$ cat src/rtl/imem_arb_pkg.sv
// Shared types and constants for the instruction-RAM arbiter.
// Requester identities, FSM state encoding and the address legality check.
package imem_arb_pkg;

  typedef enum logic [1:0] {
    IDLE   = 2'd0,
    ACCESS = 2'd1,
    RESP   = 2'd2
  } state_e;

  typedef enum logic {
    OWN_FETCH = 1'b0,
    OWN_LOAD  = 1'b1
  } owner_e;

  localparam int WORD_BYTES = 4;

  // A byte address is rejected if it is not word aligned or lies beyond the RAM.
  function automatic logic addr_bad(input logic [31:0] addr, input int addr_w);
    logic misaligned;
    logic out_of_range;
    misaligned   = (addr & (WORD_BYTES - 1)) != 32'd0;
    out_of_range = (addr >> (addr_w + 2)) != 32'd0;
    return misaligned || out_of_range;
  endfunction

endpackage

$ cat src/rtl/imem_arbiter_rr_arb2.sv
// Two-way round-robin picker: bit 0 is fetch, bit 1 is the loader.
// On contention the requester that was not granted last wins.
module rr_arb2
  import imem_arb_pkg::*;
(
  input  logic [1:0] valid,
  input  owner_e     last_grant,
  output logic [1:0] grant
);

  always_comb begin
    grant = 2'b00;
    case (valid)
      2'b01:   grant = 2'b01;
      2'b10:   grant = 2'b10;
      2'b11:   grant = (last_grant == OWN_LOAD) ? 2'b01 : 2'b10;
      default: grant = 2'b00;
    endcase
  end

endmodule

$ cat src/rtl/imem_arbiter.sv
// Shares the single-port instruction RAM between instruction fetch and the loader,
// one access at a time, with registered responses and error replies for bad addresses.
module imem_arbiter
  import imem_arb_pkg::*;
#(
  parameter int ADDR_W = 10
) (
  input  logic              clk,
  input  logic              reset,
  input  logic              f_req_valid,
  output logic              f_req_ready,
  input  logic [31:0]       f_req_addr,
  output logic              f_rsp_valid,
  input  logic              f_rsp_ready,
  output logic [31:0]       f_rsp_data,
  output logic              f_rsp_err,
  input  logic              l_req_valid,
  output logic              l_req_ready,
  input  logic [31:0]       l_req_addr,
  input  logic              l_req_we,
  input  logic [31:0]       l_req_wdata,
  output logic              l_rsp_valid,
  input  logic              l_rsp_ready,
  output logic [31:0]       l_rsp_data,
  output logic              l_rsp_err,
  output logic              mem_en,
  output logic              mem_we,
  output logic [ADDR_W-1:0] mem_addr,
  output logic [31:0]       mem_wdata,
  input  logic [31:0]       mem_rdata
);

  localparam logic [1:0] S_IDLE   = IDLE;
  localparam logic [1:0] S_ACCESS = ACCESS;
  localparam logic [1:0] S_RESP   = RESP;

  logic [1:0]  state;
  owner_e      owner;
  owner_e      last_grant;
  logic [31:0] rsp_data;
  logic        rsp_err;
  logic        rsp_is_write;

  logic        idle;
  logic [1:0]  req_valid;
  logic [1:0]  grant;
  logic        sel_load;
  logic [31:0] sel_addr;
  logic        addr_err;
  logic        take;
  logic        legal_take;
  logic        owner_rsp_ready;

  // Requests are only sampled in IDLE, and never while reset is held.
  assign idle      = (state == S_IDLE) && !reset;
  assign req_valid = idle ? {l_req_valid, f_req_valid} : 2'b00;

  rr_arb2 u_rr_arb2 (
    .valid      (req_valid),
    .last_grant (last_grant),
    .grant      (grant)
  );

  assign sel_load   = grant[1];
  assign sel_addr   = sel_load ? l_req_addr : f_req_addr;
  assign addr_err   = addr_bad(sel_addr, ADDR_W);
  assign take       = |grant;
  assign legal_take = take && !addr_err;

  assign f_req_ready = grant[0];
  assign l_req_ready = grant[1];

  // RAM strobes are driven only in a legal grant cycle and held at zero otherwise.
  assign mem_en    = legal_take;
  assign mem_we    = legal_take && sel_load && l_req_we;
  assign mem_addr  = legal_take ? sel_addr[ADDR_W+1:2] : '0;
  assign mem_wdata = (legal_take && sel_load) ? l_req_wdata : 32'd0;

  assign f_rsp_valid = (state == S_RESP) && (owner == OWN_FETCH);
  assign l_rsp_valid = (state == S_RESP) && (owner == OWN_LOAD);
  assign f_rsp_data  = rsp_data;
  assign l_rsp_data  = rsp_data;
  assign f_rsp_err   = rsp_err;
  assign l_rsp_err   = rsp_err;

  assign owner_rsp_ready = (owner == OWN_LOAD) ? l_rsp_ready : f_rsp_ready;

  always_ff @(posedge clk) begin
    if (reset) begin
      state        <= S_IDLE;
      owner        <= OWN_FETCH;
      last_grant   <= OWN_LOAD;
      rsp_data     <= 32'd0;
      rsp_err      <= 1'b0;
      rsp_is_write <= 1'b0;
    end else begin
      case (state)
        S_IDLE: begin
          if (take) begin
            owner      <= sel_load ? OWN_LOAD : OWN_FETCH;
            last_grant <= sel_load ? OWN_LOAD : OWN_FETCH;
            if (addr_err) begin
              rsp_data <= 32'd0;
              rsp_err  <= 1'b1;
              state    <= S_RESP;
            end else begin
              rsp_is_write <= mem_we;
              state        <= S_ACCESS;
            end
          end
        end
        S_ACCESS: begin
          rsp_data <= rsp_is_write ? 32'd0 : mem_rdata;
          rsp_err  <= 1'b0;
          state    <= S_RESP;
        end
        S_RESP: begin
          if (owner_rsp_ready) begin
            state <= S_IDLE;
          end
        end
        default: state <= S_IDLE;
      endcase
    end
  end

endmodule

$ cat config.mk
export PLATFORM = asap7
export DESIGN_NAME = imem_arbiter
export DESIGN_NICKNAME = d
export VERILOG_FILES = /design/src/rtl/imem_arb_pkg.sv /design/src/rtl/imem_arbiter_rr_arb2.sv /design/src/rtl/imem_arbiter.sv
export SDC_FILE = /design/constraint.sdc
export NUM_CORES = 1
export LEC_CHECK = 0
export BUFFER_PORTS_ARGS = -buffer_cell BUFx4_ASAP7_75t_R
export CORE_AREA = 2.5 2.5 11.8 12
export CORNER = WC
export CTS_CLUSTER_SIZE = 10
export DETAILED_ROUTE_END_ITERATION = 10
export DIE_AREA = 0 0 14.3 14.5
export HOLD_SLACK_MARGIN = 3.0
export PLACE_DENSITY = 0.85
export SYNTH_ARGS = -nofsm -noshare
export SYNTH_HDL_FRONTEND = slang
export SYNTH_SLANG_ARGS = --single-unit
$ cat constraint.sdc
# times in ps, capacitances in fF
create_clock -name clk -period 901 [get_ports clk]
set_input_delay 225.25 -clock clk [delete_from_list [all_inputs] [get_ports clk]]
set_output_delay 225.25 -clock clk [all_outputs]
set_load 1 [all_outputs]
### Word level (Yosys, flattened, before mapping)

Cells that the tools add are included.

| storage, ports and cells | value |
|---|---|
| bits of input ports | 135 |
| latch bits | 0 |
| memories | 0 |
| bits in read-only memories | 0 |
| logic and storage cells | 53 |
| register bits after elaboration | 38 |
| bits in writable memories | 0 |

| operators by class | value |
|---|---|
| bitwise operators | 2 |
| multiplexer cells | 19 |
| add/subtract/negate cells | 0 |
| $lt $le $gt $ge | 0 |
| reduce and logical (&&, ||, !) cells | 18 |
| equal/unequal tests | 8 |
| divide/modulo/power cells | 0 |
| multiply operators | 0 |
| shifts and indexed selects | 0 |

Operator list:

| kind | number |
|---|---|
| 32-bit two-way mux | 5 |
| 32-bit one-hot mux with 2 select lines | 1 |
| 32-bit nonzero test | 2 |
| 2-bit one-hot mux with 3 select lines | 2 |
| 10-bit two-way mux | 1 |
| 2-bit two-way mux | 5 |
| 2-bit equality test, second input constant | 3 |
| 1-bit logical AND | 6 |
| 2-bit inequality test, second input constant | 3 |
| 3-bit AND reduction | 2 |
| 2-bit by 1-bit equality test with 1-bit output, second input constant | 2 |
| 1-bit two-way mux | 4 |
| 2-bit AND reduction | 2 |
| 1-bit zero test | 2 |
| 2-bit zero test | 1 |
| 1-bit NOT | 2 |
| 1-bit one-hot mux with 2 select lines | 1 |
| 2-bit nonzero test | 1 |
| 2-bit OR reduction | 1 |
| 1-bit logical OR | 1 |

### Depth between registers and ports, before layout

Gate-level depths: netlist of the first run.

| depth | value |
|---|---|
| depth after elaboration | 12 |
| gate-level depth with buffers | 9 |
| gate-level depth less buffers | 6 |

### Modules after synthesis

A second synthesis of the first run with hierarchy kept.

| unflattened totals | value |
|---|---|
| cell total of the unflattened synthesis | 303 |
| area, all modules | 33.301 µm² |

Modules (own cells, without submodules):

| module | cells each | area an instance (µm²) | seq. area each (µm²) | times used |
|---|---|---|---|---|
| imem_arbiter | 300 | 33.024 | 11.081 | 1 |
| rr_arb2 | 3 | 0.277 | 0.000 | 1 |

### Least setup slack after synthesis of the first run

No wires, ideal clock.

| timing | value |
|---|---|
| path kind | input-to-output |
| start | input port l_req_addr[23] |
| end | output port mem_addr[1] |
| required time | 675.8 ps |
| path slack | 134.8 ps |
| stages | 6 |
| data arrival time | 540.9 ps |
| path buffers | 1 |
| cells stage by stage | OR4x1 > OR5x1 > NOR2x2 > AO32x1 > BUFx2 > AND3x1 |

| on the way | value |
|---|---|
| cells in the longest elaborated chain, start to end | 6 |

Ends and longest elaborated chain:

| what | RTL line | RTL |
|---|---|---|
| start, declared | imem_arbiter.sv:19 | `input logic [31:0] l_req_addr,` |
| 32-bit two-way mux | imem_arbiter.sv:65 | `assign sel_addr = sel_load ? l_req_addr : f_req_addr;` |
| 32-bit nonzero test | imem_arb_pkg.sv:23 | `out_of_range = (addr >> (addr_w + 2)) != 32'd0;` |
| 1-bit logical OR | imem_arb_pkg.sv:24 | `return misaligned \|\| out_of_range;` |
| 1-bit zero test | imem_arbiter.sv:68 | `assign legal_take = take && !addr_err;` |
| 1-bit logical AND | imem_arbiter.sv:68 |  |
| 10-bit two-way mux | imem_arbiter.sv:76 | `assign mem_addr = legal_take ? sel_addr[ADDR_W+1:2] : '0;` |
| end, declared | imem_arbiter.sv:28 | `output logic [ADDR_W-1:0] mem_addr,` |

Every way passes these cells.

### Worst setup path in the final report of the first run

| timing | value |
|---|---|
| start | input port f_req_valid |
| end | output port mem_en |

| on the way | value |
|---|---|
| cells in the longest elaborated chain, start to end | 8 |

Ends and longest elaborated chain:

| what | RTL line | RTL |
|---|---|---|
| start, declared | imem_arbiter.sv:10 | `input logic f_req_valid,` |
| 2-bit two-way mux * | imem_arbiter.sv:56 | `assign req_valid = idle ? {l_req_valid, f_req_valid} : 2'b00;` |
| 2-bit equality test / 2-bit by 1-bit equality test with 1-bit output (equally long branches) | imem_arbiter_rr_arb2.sv:13 | `case (valid)` |
| 2-bit one-hot mux with 3 select lines * | imem_arbiter_rr_arb2.sv:13 |  |
| 32-bit two-way mux | imem_arbiter.sv:65 |  |
| 32-bit nonzero test, on equally long branches | imem_arb_pkg.sv:22, imem_arb_pkg.sv:23 |  |
| 1-bit logical OR | imem_arb_pkg.sv:24 |  |
| 1-bit zero test | imem_arbiter.sv:68 |  |
| 1-bit logical AND * | imem_arbiter.sv:68 |  |
| end, declared | imem_arbiter.sv:26 | `output logic mem_en,` |

Mark *: on every way between the ends. The rest lies on a longest branch, timed or not.

==> summary.md, run 1 <==
| Metric | Value |
|---|---|
| Status | `completed` |
| Antenna diodes | `0` |
| Post-cts sizing count | `0` |
| Setup-failing EPs final | `0` |
| GP Congestion | `slightly below 0.6` |
| IO Port Bufs | `between 200 and 250` |
| Most frequent cells in the layout | `BUFx4 (248), AND3x1 (59), INVx1 (41)` |
| First-pass GRT wire length | `2180 um` |
| Starting Density | `between 40% and 50%` |
| P&R area growth vs syn | `64.8%` |
| Startpoint types | `input pin` |
| Fin cells | `just under 600` |
| Placed cell count | `between 500 and 600` |
| Pleak | `~1100 nW` |
| Drt wl/cell | `2.66 um` |
| Internal | `slightly below 0.00006 W` |
| Crit path arrival time | `slightly above 600 ps` |
| Vias in the first global route | `3615` |
| VDD IR-drop max | `approximately 0.60 mV` |
| RSZ-0062 raised after global routing | `no` |
| Die height | `between 10 and 15 um` |
| Routed Antenna Nets | `0` |
| I/O pin cnt | `249` |
| Clock Skew | `~9.1 ps` |
| CTS Sinks | `38` |
| Actual slew at the worst max-slew pin | `between 150 and 200 ps` |
| WS Path Type | `in -> out` |
| Nets@finish | `647` |
| Setup TNS | `0 ps` |
| Delay-heaviest family, CP | `compound AO/OA/AOI/OAI gates` |
| Hold Vio Cnt, Final | `0` |
| Gr ovfl total | `0` |
| Die ar. | `207 um2` |
| DP HPWL | `roughly 1400 um` |
| Worst path max stage delay | `just under 90 ps` |
| R2R setup slack | `~320 ps` |
| Slew margin rel. | `between 30% and 40%` |
| Fin. max-slew vios | `0` |
| Critical path buffer and inverter count | `4` |
| HP Class | `reg -> reg` |
| DRC | `0` |
| DRT iter0 DRCs | `150` |
| M4 GRT Util | `between 10% and 20%` |
| Synth Instances | `314` |
| Top FF cell, synth | `DFFHQNx1` |
| M3 Usage GRT | `around an eighth` |
| Seq pwr share | `between 40% and 50%` |
| Worst path slowest cell | `AO32x1` |
| M2 Use GR | `around an eighth` |
| Vias per Instance | `about 6.4` |
| First drt pass iteration count | `4` |
| Reg clk slew, reported paths | `about 55 ps` |
| Largest net degree at the start of global routing | `38` |
| Floorplan core area | `84.8 um2` |
| Period utilization | `roughly 94%` |
| FFs w/ async S/R, synth | `0%` |
| Fmax | `about 1200 MHz` |
| Post-synthesis sequential area ratio | `31.0%` |
| Sw power | `just over 0.00002 W` |
| Layout fillers | `470` |
| GRT Util Overall | `around 8.5%` |
| Rows | `34` |
| Busiest grt layer | `M4` |
| Crit-path max FO | `14` |
| Utilization after layout | `69.5%` |
| Commonest non-fill, non-tap cell in the layout | `BUFx4` |
| Hold slack | `~110 ps` |
| CTS tree | `done` |
| Placed cell area | `approximately 58 um2` |
| Syn_area_per_cell | `between 0.1 and 0.15 um2` |
| CTS Buffer Depth | `2` |
| Comb pwr share | `26.2%` |
| Seq cells post-synth | `38` |
| Clock Latency Late Sink | `80 ps` |
| Postcts setup bufs | `0` |
| Root buf cell | `BUFx2` |
| Total wire length | `between 1500 and 2000 um` |
| Yosys Warn Count | `1` |
| Total CTS buffers | `5` |
| Final min period | `around 850 ps` |
| Required @ worst endpoint | `around 680 ps` |
| Cell variety after synth | `27` |
| Hold Buf Count CTS | `0` |
| Max-cap violations | `0` |
| Final Cell Area | `between 50 and 60 um2` |
| Power per cell area | `approximately 1400 nW/um2` |
| Share of layout cells above drive strength 1 | `approximately 60%` |
| H-tree Lvls | `2` |
| Critical Path, Cell by Cell | `BUFx4 -> INVx1 -> OA21x2 -> NAND2x1 -> INVx1 -> AO32x1 -> AND2x2 -> BUFx4` |
| Synthesized area | `around 36 um2` |
| Die Span X | `14.3 um` |
| CP Capture Type | `output port` |
| Routed via count | `3739` |
| Post-Syn Nets | `449` |
| Switch share | `25.0%` |
| Power share of the clock group | `between 20% and 30%` |
## cells by family (layout without fill, tap and decap cells)
| kind of cell | count (synthesis) | after routing | share of synthesized area (%) |
|---|---|---|---|
| AO/OA/AOI/OAI | 57 | 57 | 18.4 |
| buffers and inverters | 106 | 305 | 20.2 |
| flip-flops | 38 | 38 | 31.0 |
| AND/OR/NAND/NOR | 113 | 113 | 30.4 |
## registers in the layout (all words and copies together), names as in the netlist
register and cells:
state 2, f_rsp_err 1, f_rsp_data 32, owner 1, rsp_is_write 1, last_grant 1
## stage by stage
step                      power [W]  worst slack (ps)
after detailed placement  0.0000630              58.4
final                     0.0000811              55.6
after global placement    0.0000628              66.6
after CTS                 0.0000813              57.5
after global routing      0.0000833              35.9
after floorplan           0.0000506               135
## final timing paths
kind	end	startpoint	cells past startpoint
worst max register to register	f_rsp_data[16]	state[0]	6
worst min-delay path	f_rsp_err	f_rsp_err	2
worst max-delay path	mem_en	f_req_valid	8
worst min register to register	f_rsp_err	f_rsp_err	2
## power by group through the flow
stage	registers, W	logic [W]	clock network (W)
after global placement	0.0000416	0.0000211	0
after floorplan	0.0000416	0.00000902	0
after global routing	0.0000400	0.0000221	0.0000212
final	0.0000399	0.0000212	0.0000200
after CTS	0.0000399	0.0000214	0.0000201
after detailed placement	0.0000416	0.0000213	0
## cell usage after synthesis (all sizes together), types with 2 or more instances
cell type  number  share of area [%]
AND3           89                 24
BUF            64                 15
INV            42                5.2
DFFHQN         38                 31
AO32           35                 11
AO21           10                2.4
OR4             7                2.0
AND2            5                1.2
OA21            4                1.1
OR5             4                1.3
NAND2           3               0.73
AOI221          2                1.1
NOR2            2               0.65
OAI21           2               0.65
OR3             2               0.49
## worst min-delay path: cells and delay by family, from the launching register on
kind / cells / cell delay, ps
compound gates: 1 / 22
flops: 1 / 86
simple gates: 1 / 34
## routing by layer
metal / wire [um] / vias up
M1: - / 1484
M2: 401 / 1801
M3: 508 / 363
M4: 494 / 89
M5: 144 / 2
M6: 0 / 0
M7: 0 / -
## cell type report
cell class	count	area, um2	share of cell area, %
clock buffer	6	0.481	0.817
clock inverter	2	0.146	0.248
inverter	42	1.87	3.17
multi-input combinational	170	17.5	29.6
sequential	38	11.1	18.8
tap	68	1.98	3.37
timing repair buffer	255	25.9	43.9
No activity file was read; power rests on OpenSTA's default activity.
==> run 2, diff against run 1 <==
Settings changed: CAP_MARGIN set to 30, CELL_PAD_IN_SITES_DETAIL_PLACEMENT set to 1, CELL_PAD_IN_SITES_GLOBAL_PLACEMENT set to 1, CORE_AREA 2.5 2.5 11.8 12 to 2.5 2.5 13.7 13.9, DIE_AREA 0 0 14.3 14.5 to 0 0 16.2 16.4, PLACE_DENSITY 0.85 to 0.86.
==> run 2 against run 1 <==
  * Wire length is 10% higher
  * Global-route usage is 1.1 points lower
  * Critical path type unchanged
  * Clock power is 16% higher
  * Clock-buffer cell count stayed put
  * Largest power group unchanged
==> summary.md, run 2 (synthesized netlist as in run 1, its figures left out) <==
| Metric | Value |
|---|---|
| CTS tree | `done` |
| Reg clk slew, reported paths | `34 ps (-21 ps)` |
| Placed cell area | `58.6 um2 (+0.60%)` |
| Worst path slowest cell | `AO32x1` |
| GP Congestion | `0.618 (+4.6%)` |
| Starting Density | `29.0% (-13 points)` |
| Critical path buffer and inverter count | `4 (unchanged)` |
| Hold slack | `111 ps (-1.23 ps)` |
| Actual slew at the worst max-slew pin | `203 ps (+6.69 ps)` |
| Die ar. | `266 um2 (+28%)` |
| CTS Sinks | `38 (unchanged)` |
| HP Class | `reg -> reg` |
| Power Total | `0.0000848 W (+4.6%)` |
| Max reg flops | `32 (unchanged)` |
| P&R area growth vs syn | `66.2%` |
| R2R setup slack | `319 ps (+2 ps)` |
| GRT Util Overall | `7.43% (-1.1 points)` |
| Routed Antenna Nets | `0 (unchanged)` |
| Commonest non-fill, non-tap cell in the layout | `BUFx4` |
| Rows | `41 (+21%)` |
| Nets@finish | `646 (-0.15%)` |
| First-pass GRT wire length | `2410 um (+10%)` |
| Hold Vio Cnt, Final | `0 (unchanged)` |
| Worst path max stage delay | `90 ps (+4 ps)` |
| Final worst slack | `48.8 ps (-6.79 ps)` |
| Fmax | `1170 MHz (-0.80%)` |
| Postcts setup bufs | `0 (unchanged)` |
| Status | `completed` |
| Worst R2R Path Depth | `6 (unchanged)` |
| R2r endpoint | `f_rsp_data[15]` |
| IO Port Bufs | `248 (unchanged)` |
| Fin. max-slew vios | `0 (unchanged)` |
| Post-cts sizing count | `0 (unchanged)` |
| CP Capture Type | `output port` |
| First drt pass iteration count | `4 (unchanged)` |
| Startpoint types | `input pin` |
| Gr ovfl total | `0 (unchanged)` |
| Die Span X | `16.2 um (+13%)` |
| Vias in the first global route | `3883 (+7.4%)` |
| Hold Buf Count CTS | `0 (unchanged)` |
| Total wire length | `1710 um (+10%)` |
| Slew margin rel. | `36.7% (-2.1 points)` |
| Total CTS buffers | `5 (unchanged)` |
| DRT iter0 DRCs | `148 (-1.3%)` |
| Clock Skew | `4.71 ps (-4.41 ps)` |
| Required @ worst endpoint | `676 ps (about the same)` |
| Root buf cell | `BUFx4` |
| Final min period | `852 ps (+6.79 ps)` |
| Crit path launch | `f_req_valid` |
| Power per cell area | `1430 nW/um2 (+3.8%)` |
| Delay-heaviest family, CP | `compound AO/OA/AOI/OAI gates` |
| H-tree Lvls | `2 (unchanged)` |
| Floorplan core area | `123 um2 (+45%)` |
| Period utilization | `94.6% (+0.75 points)` |
| Clock Latency Late Sink | `80 ps (about the same)` |
| Die height | `16.4 um (+13%)` |
| Most frequent cells in the layout | `BUFx4 (253), AND3x1 (59), INVx1 (41)` |
| Largest net degree at the start of global routing | `38 (unchanged)` |
| Max-cap violations | `0 (unchanged)` |
| DP HPWL | `1490 um (+8.7%)` |
| CTS Buffer Depth | `2 (unchanged)` |
| Stages on worst setup path | `8 (unchanged)` |
| Antenna diodes | `0 (unchanged)` |
| Critical Path, Cell by Cell | `BUFx4 -> INVx1 -> OA21x2 -> NAND2x1 -> INVx1 -> AO32x1 -> AND3x1 -> BUFx4` |
| RSZ-0062 raised after global routing | `no` |
| Pleak | `1090 nW (+0.28%)` |
| I/O pin cnt | `249 (unchanged)` |
| Share of layout cells above drive strength 1 | `59.8% (-0.078 points)` |
| Crit path to | `mem_addr[0]` |
| Vias per Instance | `6.58 (+2.3%)` |
| Drt wl/cell | `2.87 um (+7.8%)` |
| Place WS | `51.2 ps (-7.22 ps)` |
| Setup-failing EPs final | `0 (unchanged)` |
| DRC | `0 (unchanged)` |
| Crit-path max FO | `14 (unchanged)` |
| Crit path arrival time | `627 ps (+7 ps)` |
| VDD IR-drop max | `1.10 mV (+84%)` |
| Routed via count | `3909 (+4.5%)` |
| Final Cell Area | `59.4 um2 (+0.84%)` |
| Setup TNS | `0 ps (unchanged)` |
| WS Path Type | `in -> out` |
| RR Startpoint | `state[0]` |
-- run 2: cell count changes in the layout (fill, tap and decap cells not counted) --
cell   change
BUFx2      -7
BUFx4      +5
BUFx3      +1
-- run 2: worst reg2reg max path, stage delays in order, from the launching register on --
cell and delay (ps):
DFFHQNx1 102, AND3x1 56, BUFx3 54, AND3x1 48
BUFx3 70, AO221x2 148, AND3x2 82
-- run 2: final cells by class --
class | count | area, um2
fillers | 858 | 63.8
repair buffers | 254 | 25.8
multi-input cells | 170 | 17.5
flip-flops and latches | 38 | 11.1
well taps | 82 | 2.39
inverters | 42 | 1.87
clock buffers | 6 | 0.627
clock inverters | 2 | 0.146
-- run 2: routing by layer --
metal	global-route usage [%]	wire [um]	part of all wire [%]	vias up
M1	-	-	-	1482
M4	11.5	490	29	107
M5	3.64	147	8.6	2
M7	0	0	0	-
M2	10.8	455	27	1934
M6	0	0	0	0
M3	11.7	613	36	384
-- run 2: how the worst min path moves through the flow --
stage	depth (start not counted)	endpoint	startpoint	slack, ps
after global placement	2	f_rsp_err	f_rsp_err	110
final	2	f_rsp_err	f_rsp_err	111
after CTS	2	f_rsp_err	f_rsp_err	112
after detailed placement	2	f_rsp_err	f_rsp_err	111
after global routing	2	f_rsp_err	f_rsp_err	119
after floorplan	2	f_rsp_err	f_rsp_err	106
-- run 2: power breakdown --
part	switching (W)	internal [W]	leakage, nW	total, W
combinational	0.00000726	0.0000133	982	0.0000216
sequential	0.000000272	0.0000397	97.2	0.0000400
clock	0.0000130	0.0000101	12.3	0.0000232
-- run 2: through the flow --
stage | utilization, % | cells
detailed placement | 47.6 | 586
finish | 48.2 | 594
floorplan | - | 314
CTS | 48.2 | 594
global route | 48.2 | 594
global placement | 47.6 | 586
